==> config.mk <==
export PLATFORM = ihp-sg13g2
export DESIGN_NAME = cpu_mc_flat
export DESIGN_NICKNAME = d
export VERILOG_FILES = /design/src/rtl/cpu_mc_pkg.sv /design/src/rtl/cpu_mc_if.sv /design/src/rtl/cpu_mc_regfile.sv /design/src/rtl/cpu_mc.sv /design/src/flat_wrapper.sv
export SDC_FILE = /design/constraint.sdc
export NUM_CORES = 1
export LEC_CHECK = 0
export ABC_AREA = 1
export BUFFER_PORTS_ARGS = -buffer_cell sg13g2_buf_1
export CORE_UTILIZATION = 25
export DETAILED_ROUTE_END_ITERATION = 6
export HOLD_SLACK_MARGIN = 0.08
export SLEW_MARGIN = 40
export SYNTH_ARGS = -nofsm -noshare
export SYNTH_HDL_FRONTEND = slang
export SYNTH_SLANG_ARGS = --single-unit
==> constraint.sdc <==
create_clock -name clk -period 2 [get_ports clk]
set_clock_uncertainty 0.1 [all_clocks]
set_input_delay 0 -clock clk [delete_from_list [all_inputs] [get_ports clk]]
set_output_delay 0 -clock clk [all_outputs]
set_load 0.1 [all_outputs]
==> src/rtl/cpu_mc_pkg.sv <==
// rtl/cpu_mc_pkg.sv - opcode and FSM state definitions shared by the cpu_mc files
package cpu_mc_pkg;

  localparam logic [3:0] OP_ADD  = 4'd0;
  localparam logic [3:0] OP_SUB  = 4'd1;
  localparam logic [3:0] OP_AND  = 4'd2;
  localparam logic [3:0] OP_OR   = 4'd3;
  localparam logic [3:0] OP_XOR  = 4'd4;
  localparam logic [3:0] OP_SLT  = 4'd5;
  localparam logic [3:0] OP_MOV  = 4'd6;
  localparam logic [3:0] OP_LI   = 4'd7;
  localparam logic [3:0] OP_BEQZ = 4'd8;
  localparam logic [3:0] OP_J    = 4'd9;
  localparam logic [3:0] OP_JAL  = 4'd10;
  localparam logic [3:0] OP_JR   = 4'd11;
  localparam logic [3:0] OP_LD   = 4'd12;
  localparam logic [3:0] OP_ST   = 4'd13;
  localparam logic [3:0] OP_NOP  = 4'd14;
  localparam logic [3:0] OP_HALT = 4'd15;

  typedef enum logic [1:0] {
    ST_FETCH  = 2'd0,
    ST_EXEC   = 2'd1,
    ST_MEM    = 2'd2,
    ST_HALTED = 2'd3
  } state_t;

endpackage

==> src/rtl/cpu_mc_if.sv <==
// rtl/cpu_mc_if.sv - instruction and data memory req/ack bus
// master: core side (drives req/addr/wdata/we), slave: memory side (drives ack/data)
interface cpu_mc_if #(
  parameter int W  = 10,
  parameter int AW = 10
);
  logic          imem_req;
  logic [AW-1:0] imem_addr;
  logic          imem_ack;
  logic [W-1:0]  imem_data;
  logic          dmem_req;
  logic          dmem_we;
  logic [AW-1:0] dmem_addr;
  logic [W-1:0]  dmem_wdata;
  logic          dmem_ack;
  logic [W-1:0]  dmem_rdata;

  modport master (
    output imem_req, imem_addr, dmem_req, dmem_we, dmem_addr, dmem_wdata,
    input  imem_ack, imem_data, dmem_ack, dmem_rdata
  );

  modport slave (
    input  imem_req, imem_addr, dmem_req, dmem_we, dmem_addr, dmem_wdata,
    output imem_ack, imem_data, dmem_ack, dmem_rdata
  );
endinterface

==> src/rtl/cpu_mc_regfile.sv <==
// rtl/cpu_mc_regfile.sv - register file, 2 async read ports, 1 sync write port
// ports: clk, reset (async active-low clear), ra1_i/rd1_o, ra2_i/rd2_o, we_i/wa_i/wd_i
module cpu_mc_regfile #(
  parameter int W    = 10,
  parameter int NREG = 8
) (
  input  logic                    clk,
  input  logic                    reset,
  input  logic [$clog2(NREG)-1:0] ra1_i,
  input  logic [$clog2(NREG)-1:0] ra2_i,
  output logic [W-1:0]            rd1_o,
  output logic [W-1:0]            rd2_o,
  input  logic                    we_i,
  input  logic [$clog2(NREG)-1:0] wa_i,
  input  logic [W-1:0]            wd_i
);
  logic [W-1:0] regs_q [NREG];

  // entry 0 is never written, so r0 reads as zero
  always_ff @(posedge clk or negedge reset) begin
    if (!reset) begin
      for (int i = 0; i < NREG; i++) regs_q[i] <= '0;
    end else if (we_i && (wa_i != '0)) begin
      regs_q[wa_i] <= wd_i;
    end
  end

  assign rd1_o = (ra1_i == '0) ? '0 : regs_q[ra1_i];
  assign rd2_o = (ra2_i == '0) ? '0 : regs_q[ra2_i];
endmodule

==> src/rtl/cpu_mc.sv <==
// rtl/cpu_mc.sv - multi-cycle CPU core with req/ack instruction and data memories
// ports: clk, reset (async active-low), bus (cpu_mc_if master), donebit, pc_out
module cpu_mc
  import cpu_mc_pkg::*;
#(
  parameter int W    = 10,
  parameter int NREG = 8,
  parameter int AW   = 10
) (
  input  logic          clk,
  input  logic          reset,
  cpu_mc_if.master      bus,
  output logic          donebit,
  output logic [AW-1:0] pc_out
);
  localparam int R  = $clog2(NREG);
  localparam int SW = W - 4 - R;
  localparam logic [R-1:0] LINK = R'(NREG - 1);

  state_t        state_q, state_d;
  logic [AW-1:0] pc_q, pc_d;
  logic [W-1:0]  instr_q, instr_d;
  logic          done_q, done_d;
  // low during reset and the first cycle after it, so no request is seen while reset is asserted
  logic          run_q;

  logic [3:0]          op;
  logic [R-1:0]        rd_a, rs_a;
  logic signed [W-1:0] imm_s, imm_l;
  logic [W-1:0]        rd_val, rs_val, alu_res;
  logic [AW-1:0]       pc_inc, pc_br, pc_j;
  logic                rf_we;
  logic [R-1:0]        rf_wa;
  logic [W-1:0]        rf_wd;

  assign op    = instr_q[W-1 -: 4];
  assign rd_a  = instr_q[W-5 -: R];
  assign rs_a  = instr_q[W-5-R -: R];
  assign imm_s = {{(4+R){instr_q[SW-1]}}, instr_q[SW-1:0]};
  assign imm_l = {{4{instr_q[W-5]}}, instr_q[W-5:0]};

  assign pc_inc = pc_q + AW'(1);
  assign pc_br  = pc_q + AW'(imm_s);
  assign pc_j   = pc_q + AW'(imm_l);

  cpu_mc_regfile #(.W(W), .NREG(NREG)) u_rf (
    .clk   (clk),
    .reset (reset),
    .ra1_i (rd_a),
    .ra2_i (rs_a),
    .rd1_o (rd_val),
    .rd2_o (rs_val),
    .we_i  (rf_we),
    .wa_i  (rf_wa),
    .wd_i  (rf_wd)
  );

  always_comb begin
    alu_res = '0;
    case (op)
      OP_ADD:  alu_res = rd_val + rs_val;
      OP_SUB:  alu_res = rd_val - rs_val;
      OP_AND:  alu_res = rd_val & rs_val;
      OP_OR:   alu_res = rd_val | rs_val;
      OP_XOR:  alu_res = rd_val ^ rs_val;
      OP_SLT:  alu_res = {{(W-1){1'b0}}, ($signed(rd_val) < $signed(rs_val))};
      OP_MOV:  alu_res = rs_val;
      OP_LI:   alu_res = $unsigned(imm_s);
      default: alu_res = '0;
    endcase
  end

  always_ff @(posedge clk or negedge reset) begin
    if (!reset) begin
      state_q <= ST_FETCH;
      pc_q    <= '0;
      instr_q <= '0;
      done_q  <= 1'b0;
      run_q   <= 1'b0;
    end else begin
      state_q <= state_d;
      pc_q    <= pc_d;
      instr_q <= instr_d;
      done_q  <= done_d;
      run_q   <= 1'b1;
    end
  end

  always_comb begin
    state_d = state_q;
    case (state_q)
      ST_FETCH: if (run_q && bus.imem_ack) state_d = ST_EXEC;
      ST_EXEC: begin
        if (op == OP_LD || op == OP_ST) state_d = ST_MEM;
        else if (op == OP_HALT)         state_d = ST_HALTED;
        else                            state_d = ST_FETCH;
      end
      ST_MEM:  if (bus.dmem_ack) state_d = ST_FETCH;
      default: state_d = ST_HALTED;
    endcase
  end

  // datapath: instruction latch, PC update and register write-back
  always_comb begin
    pc_d    = pc_q;
    instr_d = instr_q;
    done_d  = done_q;
    rf_we   = 1'b0;
    rf_wa   = rd_a;
    rf_wd   = alu_res;
    case (state_q)
      ST_FETCH: if (run_q && bus.imem_ack) instr_d = bus.imem_data;
      ST_EXEC: begin
        case (op)
          OP_BEQZ: pc_d = (rd_val == '0) ? pc_br : pc_inc;
          OP_J:    pc_d = pc_j;
          OP_JAL: begin
            pc_d  = pc_j;
            rf_we = 1'b1;
            rf_wa = LINK;
            rf_wd = W'(pc_inc);
          end
          OP_JR:   pc_d = AW'(rd_val);
          OP_LD, OP_ST: pc_d = pc_q;
          OP_NOP:  pc_d = pc_inc;
          OP_HALT: done_d = 1'b1;
          default: begin
            rf_we = 1'b1;
            pc_d  = pc_inc;
          end
        endcase
      end
      ST_MEM: begin
        if (bus.dmem_ack) begin
          pc_d = pc_inc;
          if (op == OP_LD) begin
            rf_we = 1'b1;
            rf_wd = bus.dmem_rdata;
          end
        end
      end
      default: pc_d = pc_q;
    endcase
  end

  always_comb begin
    bus.imem_req   = run_q && (state_q == ST_FETCH);
    bus.imem_addr  = pc_q;
    bus.dmem_req   = (state_q == ST_MEM);
    bus.dmem_we    = (state_q == ST_MEM) && (op == OP_ST);
    bus.dmem_addr  = AW'(rs_val);
    bus.dmem_wdata = rd_val;
    donebit        = done_q;
    pc_out         = pc_q;
  end
endmodule

==> src/flat_wrapper.sv <==
// flat-port wrapper written by rule: the top's interface ports become plain ports
module cpu_mc_flat import cpu_mc_pkg::*;
#(
  parameter int W    = 10,
  parameter int NREG = 8,
  parameter int AW   = 10
)
  (clk, reset, donebit, pc_out, bus_imem_req, bus_imem_addr, bus_dmem_req, bus_dmem_we, bus_dmem_addr, bus_dmem_wdata, bus_imem_ack, bus_imem_data, bus_dmem_ack, bus_dmem_rdata);
  cpu_mc_if #(.W(W), .AW(AW)) bus_i ();
  input  logic clk;
  input  logic reset;
  output logic donebit;
  output logic [AW-1:0] pc_out;
  output wire logic [$bits(bus_i.imem_req)-1:0] bus_imem_req;
  output wire logic [$bits(bus_i.imem_addr)-1:0] bus_imem_addr;
  output wire logic [$bits(bus_i.dmem_req)-1:0] bus_dmem_req;
  output wire logic [$bits(bus_i.dmem_we)-1:0] bus_dmem_we;
  output wire logic [$bits(bus_i.dmem_addr)-1:0] bus_dmem_addr;
  output wire logic [$bits(bus_i.dmem_wdata)-1:0] bus_dmem_wdata;
  input wire logic [$bits(bus_i.imem_ack)-1:0] bus_imem_ack;
  input wire logic [$bits(bus_i.imem_data)-1:0] bus_imem_data;
  input wire logic [$bits(bus_i.dmem_ack)-1:0] bus_dmem_ack;
  input wire logic [$bits(bus_i.dmem_rdata)-1:0] bus_dmem_rdata;
  assign bus_imem_req = bus_i.imem_req;
  assign bus_imem_addr = bus_i.imem_addr;
  assign bus_dmem_req = bus_i.dmem_req;
  assign bus_dmem_we = bus_i.dmem_we;
  assign bus_dmem_addr = bus_i.dmem_addr;
  assign bus_dmem_wdata = bus_i.dmem_wdata;
  assign bus_i.imem_ack = bus_imem_ack;
  assign bus_i.imem_data = bus_imem_data;
  assign bus_i.dmem_ack = bus_dmem_ack;
  assign bus_i.dmem_rdata = bus_dmem_rdata;
  cpu_mc #(.W(W), .NREG(NREG), .AW(AW)) u_core (.clk(clk), .reset(reset), .bus(bus_i), .donebit(donebit), .pc_out(pc_out));
endmodule
==> metrics.md, run 1 <==
| Metric | Value |
|---|---|
| DR vias | 8919 |
| Initial Utilization | 25.2% |
| Chip width | 267 µm |
| Wire per inst | 26.4 µm |
| Nets | 1500 |
| Seq/Total Area, Yosys | 34.2% |
| Final instance area | 17900 µm² |
| Die ar. | 71300 µm² |
| Core Box Area | 53300 µm² |
| Max cap viols | 0 |
| Final setup viols | 63 |
| Simple-Gate Fraction of Synth Area | 28.9% |
| DP Wirelength | 31000 µm |
| Post-synthesis compound-gate area fraction | 20.0% |
| Port Buffers | 67 |
| Total power | 4.36 mW |
| Minimum clock period after layout | 2.30 ns |
| Setup crit end kind | flop |
| Yosys warns | 1 |
| Clock transition at the registers of the reported paths | 0.03 ns |
| Mean post-synth cell area | 12.0 µm² |
| Synth Register Bits | 94 |
| Final setup TNS | -11.02 ns |
| First-pass GRT wire length | 58400 µm |
| Startpoint Class | flop |
| Largest family of logic cells by synthesized area | simple AND/OR/NAND/NOR gates |
| TritonRoute pass-1 iters | 5 |
| Initial antenna violation count | 0 |
| Sink Count | 94 |
| Leak | 2310 nW |
| Final period util | 115% |
| Number of fill cells | 3580 |
| Slew HR | 82.4% |
| Max-fanout violation count | 1 |
| Min-delay worst type | primary input to flop |
| Overflow after GRT | 0 |
| Commonest cells after routing, fill and taps aside | 313 x buf_1, 214 x nand2_1, 128 x o21ai_1 |
| FF-to-FF setup slack | -0.30 ns |
| Failing checks | fanout limit, setup timing |
| RSZ-0062 raised after global routing | true |
| CTS max path bufs | 2 |
| Instance count of the mapped netlist | 1123 |
| Mapped Nets | 1147 |
| Tap cell count | 0 |
| Top Ports | 68 |
| XOR/XNOR share of the synthesized area | 3.13% |
| Final GP Congestion | 0.550 |
| Mux cell area share after synthesis | 1.89% |
| Post-synthesis cell type count | 33 |
| DRT iter0 DRCs | 679 |
| H-tree lvl count | 4 |
| Achievable frequency | 435 MHz |
| Routed Wire Length | 39300 µm |
| Peak supply drop | 4.10 mV |
| Critical path peak fanout | 7 |
| Total GRT Usage | 7.03% |
| Most common cell after layout, fill and taps aside | buf_1 |
| Root Buffer Master | buf_8 |
| Worst path arrival time | 2.38 ns |
| Worst-Skew Late Latency | 0.32 ns |
| Largest net degree at the start of global routing | 17 |
| CTS tree | done |
| Outcome | complete, but fails checks |
| Final hold vios | 0 |
| Area post-placement | 15800 µm² |
| Setup ws final | -0.298 ns |
| Metal3 wire length | 17600 µm |
| Metal4 wire len | 2600 µm |
| Share of layout cells above drive strength 1 | 15.8% |
| Area Growth Syn to Fin | 33.0% |
| Req. time, crit path | 2.08 ns |
| Worst hold margin | 0.115 ns |
| Cell Pwr Density | 243 nW/µm² |
| Site Rows | 61 |
| Vias in the first global route | 8499 |
| Metal2 wire length | 18900 µm |
| Residual DRC | 0 |
| Setup CP Type | flop to flop |
| Synth Cell Area | 13500 µm² |
| Final ANT Viol Nets | 0 |
| Vias/cell | 5.99 |
| CTS buffer count | 17 |
| Number of diodes | 0 |
| Max-slew violations | 0 |
| Die height | 267 µm |
| Worst Tran Pin Value | 0.441 ns |
[state kept, by name, summed over array words and instances (netlist names)]
signal,flops
u_core.u_rf.regs_q,70
u_core.instr_q,10
u_core.donebit,1
u_core.run_q,1
u_core.state_q,2
u_core.bus.imem_addr,10
[kinds of logic after synthesis]
family | after synthesis
other | 1
flip-flops | 94
multiplexers | 14
XOR/XNOR | 29
buffers and inverters | 216
AND/OR/NAND/NOR | 490
AO/OA/AOI/OAI | 279
[worst paths after layout]
path                       depth (start not counted)                                  end                     startpoint
hold / removal                                     8   u_core.u_rf.regs_q[42]$_DFFE_PN0P_              bus_dmem_rdata[2]
setup / recovery                                  24   u_core.u_rf.regs_q[32]$_DFFE_PN0P_  u_core.instr_q[2]$_DFFE_PN0P_
hold reg to reg                                    1           u_core.donebit$_DFFE_PN0P_     u_core.donebit$_DFFE_PN0P_
max in group asynchronous                          3   u_core.u_rf.regs_q[25]$_DFFE_PN0P_                          reset
min in group asynchronous                          1  u_core.bus.imem_addr[8]$_DFFE_PN0P_                          reset
setup reg to reg                                  24   u_core.u_rf.regs_q[32]$_DFFE_PN0P_  u_core.instr_q[2]$_DFFE_PN0P_
[cell usage after synthesis, drive strengths merged]
cell / number / area share (%)
nand2: 281 / 16
inv: 140 / 5.8
o21ai: 128 / 8.6
a21oi: 103 / 7.0
nor2: 98 / 5.4
dfrbpq: 94 / 34
buf: 76 / 6.0
nand3: 51 / 3.4
a22oi: 24 / 1.9
nor3: 18 / 1.2
xnor2: 17 / 1.8
nand2b: 15 / 1.0
mux2: 14 / 1.9
a221oi: 13 / 1.4
xor2: 12 / 1.3
a21o: 11 / 1.0
nand4: 9 / 0.73
nand3b: 5 / 0.47
nor2b: 5 / 0.34
nor4: 4 / 0.32
and3: 2 / 0.19
and2: 1 / 0.067
or2: 1 / 0.067
tiehi: 1 / 0.054
[final cells by class]
type	count	area [µm²]	share of cell area, %
flip-flops and latches	94	4620	25.8
tie cells	1	7.26	0.0405
clock inverters	2	10.9	0.0608
repair buffers	410	4010	22.4
inverters	140	818	4.57
multi-input cells	812	7600	42.4
clock buffers	30	844	4.71
[metal layers]
layer   vias up  track usage, %  part of all wire, %
Metal5        -          0.0383                 0.44
Metal4       17           0.162                  6.6
Metal3      410            11.7                   45
Metal2     4049            16.7                   48
Metal1     4443               -                    -
[repair_timing]
item / in CTS / in global routing
endpoints found under the setup margin: 66 / 66
endpoints found under the hold margin: 17 / 0
setup buffers: 23 / 46
hold buffers: 18 / 0
gates resized for setup: 57 / 57
pin swaps: 24 / 31
[worst max-delay path, cell delays in order (launching register included)]
cell	delay (ns)
dfrbpq_2	0.25
inv_8	0.04
nor2_2	0.11
buf_2	0.11
a22oi_1	0.07
nand2_1	0.06
nand2_2	0.05
nand2_2	0.04
xnor2_1	0.13
buf_1	0.10
buf_1	0.07
buf_1	0.07
buf_1	0.07
buf_1	0.07
buf_1	0.07
buf_1	0.06
buf_1	0.06
buf_1	0.06
buf_1	0.09
o21ai_1	0.07
a21o_1	0.11
nand3_1	0.05
buf_4	0.13
nand2_1	0.06
o21ai_1	0.04
[power by group]
group	total (mW)	internal (mW)	switching (mW)
registers	2.38	2.38	0.000304
clock network	1.92	1.27	0.640
logic	0.0625	0.0253	0.0369
[metrics by stage]
stage | setup slack [ns] | cells | util, %
6_report | -0.298 | 1489 | 33.6
2_1_floorplan | -0.281 | 1123 | -
5_1_grt | -0.437 | 1489 | 33.6
3_5_place_dp | -0.288 | 1390 | 29.6
3_3_place_gp | -0.261 | 1390 | 29.6
4_1_cts | -0.164 | 1457 | 32.6
No activity file was read; power rests on OpenSTA's default activity.
==> run 2, diff against run 1 <==
HOLD_SLACK_MARGIN = 0.12   (was 0.08)
==> metrics.md, run 2 (synthesis results as in run 1) <==
| Metric | Value |
|---|---|
| Outcome | complete, but fails checks |
| Failing checks | fanout limit, setup timing |
| CTS max path bufs | 2 (unchanged) |
| Routed Wire Length | 39300 µm (+0.14%) |
| Critical path peak fanout | 7 (unchanged) |
| Max cap viols | 0 (unchanged) |
| Top reg by flops | u_core.u_rf.regs_q |
| Sink Count | 94 (unchanged) |
| Req. time, crit path | 2.08 ns (about the same) |
| Peak supply drop | 4.08 mV (-0.33%) |
| Setup crit end kind | flop |
| Max-fanout violation count | 1 (unchanged) |
| Comb power frac | 1.6% (+0.2 points) |
| Die ar. | 71300 µm² (unchanged) |
| Setup ws final | -0.318 ns (-0.0203 ns) |
| Largest net degree at the start of global routing | 17 (unchanged) |
| Achievable frequency | 431 MHz (-0.88%) |
| Final instance area | 18000 µm² (+0.55%) |
| Sequential Power Share | 54.6% (about the same) |
| DP Wirelength | 31000 µm (unchanged) |
| Final ANT Viol Nets | 0 (unchanged) |
| Site Rows | 61 (unchanged) |
| Clock transition at the registers of the reported paths | 0.03 ns (about the same) |
| CTS tree | done |
| Core Box Area | 53300 µm² (unchanged) |
| H-tree lvl count | 4 (unchanged) |
| Residual DRC | 0 (unchanged) |
| Final GP Congestion | 0.550 (unchanged) |
| Pint | 3.69 mW (+0.13%) |
| Tap cell count | 0 (unchanged) |
| Number of flip-flops in the largest register | 70 (unchanged) |
| DRT iter0 DRCs | 632 (-6.9%) |
| Max-slew violations | 0 (unchanged) |
| Port Buffers | 67 (unchanged) |
| Chip width | 267 µm (unchanged) |
| Initial Utilization | 25.2% (unchanged) |
| Number of fill cells | 3577 (-0.084%) |
| TritonRoute pass-1 iters | 5 (unchanged) |
| Startpoint Class | flop |
| Final hold vios | 0 (unchanged) |
| Wire per inst | 26.3 µm (-0.26%) |
| Minimum clock period after layout | 2.32 ns (+0.0203 ns) |
| Slew HR | 82.5% (about the same) |
| Area Growth Syn to Fin | 33.7% |
| CTS buffer count | 17 (unchanged) |
| Worst-Skew Late Latency | 0.31 ns (about the same) |
| Sw Ratio | 15.4% (-0.086 points) |
| Area post-placement | 15800 µm² (unchanged) |
| Commonest cells after routing, fill and taps aside | 313 x buf_1, 214 x nand2_1, 128 x o21ai_1 |
| Final setup TNS | -11.39 ns (-0.371 ns) |
| Final setup viols | 63 (unchanged) |
| First-pass GRT wire length | 58500 µm (+0.14%) |
| Most common cell after layout, fill and taps aside | buf_1 |
| Vias/cell | 5.96 (-0.49%) |
| Overflow after GRT | 0 (unchanged) |
| RSZ-0062 raised after global routing | true |
| Worst Tran Pin Value | 0.440 ns (-0.00141 ns) |
| Final period util | 116% (+1.0 points) |
| Root Buffer Master | buf_8 |
| Setup CP Type | flop to flop |
| Clock power frac | 43.9% (about the same) |
| Total power | 4.36 mW (about the same) |
| Top Ports | 68 (unchanged) |
| Nets | 1506 (+0.40%) |
| Leak | 2310 nW (-0.24%) |
| Vias in the first global route | 8520 (+0.25%) |
| Die height | 267 µm (unchanged) |
| Cell Pwr Density | 242 nW/µm² (-0.51%) |
| Share of layout cells above drive strength 1 | 15.8% (-0.064 points) |
| Min-delay worst type | primary input to flop |
| Initial antenna violation count | 0 (unchanged) |
| Psw | 0.674 mW (-0.52%) |
| Total GRT Usage | 7.04% (+0.011 points) |
| DR vias | 8911 (-0.090%) |
| Number of diodes | 0 (unchanged) |
| Worst path arrival time | 2.39 ns (about the same) |
==> run 2: changes by cell type in the layout (fill, tap and decap cells not counted), sizes merged <==
cell         delta
dlygate4sd3     +6
==> run 2: layout make-up <==
type / count / area, µm² / area share [%]
clock buffers: 30 / 844 / 4.68
clock inverters: 2 / 10.9 / 0.0604
inverters: 140 / 818 / 4.54
multi-input cells: 812 / 7600 / 42.2
flip-flops and latches: 94 / 4620 / 25.7
tie cells: 1 / 7.26 / 0.0403
repair buffers: 416 / 4110 / 22.8
==> run 2: critical path: stages (launching register included) <==
cell,delay [ns]
dfrbpq_2,0.25
inv_8,0.04
nor2_2,0.12
buf_2,0.11
a22oi_1,0.07
nand2_1,0.07
nand2_2,0.05
nand2_2,0.04
xnor2_1,0.13
buf_1,0.10
buf_1,0.07
buf_1,0.07
buf_1,0.08
buf_1,0.07
buf_1,0.07
buf_1,0.06
buf_1,0.06
buf_1,0.06
buf_1,0.09
o21ai_1,0.07
a21o_1,0.11
nand3_1,0.05
buf_4,0.13
nand2_1,0.06
o21ai_1,0.05
==> run 2: layer usage <==
layer	up-vias	routed length [µm]	GRT usage [%]
Metal5	-	192	0.0383
Metal4	23	2360	0.162
Metal3	392	17600	11.7
Metal2	4040	19200	16.8
Metal1	4456	-	-
==> run 2: power by group through the flow <==
stage	clock network [mW]	logic, mW	registers, mW
after floorplan	0	0.000414	2.40
after global placement	0	0.0467	2.40
after detailed placement	0	0.0479	2.40
after CTS	1.93	0.0695	2.38
after global routing	2.00	0.0747	2.38
final	1.91	0.0680	2.38
==> run 2: metrics by stage <==
step                      setup slack [ns]  instances  hold WS [ns]  util (%)
after CTS                           -0.164       1463         0.128      32.8
after global placement              -0.261       1390        0.0927      29.6
after floorplan                     -0.281       1123      -0.00299         -
after detailed placement            -0.288       1390        0.0954      29.6
after global routing                -0.437       1495         0.139      33.8
final                               -0.318       1495         0.146      33.8
==> run 2: worst paths after layout <==
path,startpoint,to,slack (ns),cells past startpoint
worst min-delay path,bus_dmem_rdata[7],u_core.u_rf.regs_q[7]$_DFFE_PN0P_,0.15,8
worst max register to register,u_core.instr_q[2]$_DFFE_PN0P_,u_core.u_rf.regs_q[32]$_DFFE_PN0P_,-0.32,24
worst max-delay path,u_core.instr_q[2]$_DFFE_PN0P_,u_core.u_rf.regs_q[32]$_DFFE_PN0P_,-0.32,24
worst min register to register,u_core.donebit$_DFFE_PN0P_,u_core.donebit$_DFFE_PN0P_,0.19,1
max in group asynchronous,reset,u_core.u_rf.regs_q[25]$_DFFE_PN0P_,0.80,4
min in group asynchronous,reset,u_core.bus.imem_addr[8]$_DFFE_PN0P_,0.47,2
==> run 2: what timing repair did <==
item                                    4_1_cts  5_1_grt
setup buffers                                23       46
endpoints found under the setup margin       66       66
hold buffers                                 24        0
gates resized for setup                      57       57
pin swaps                                    24       31
endpoints found under the hold margin        34        0
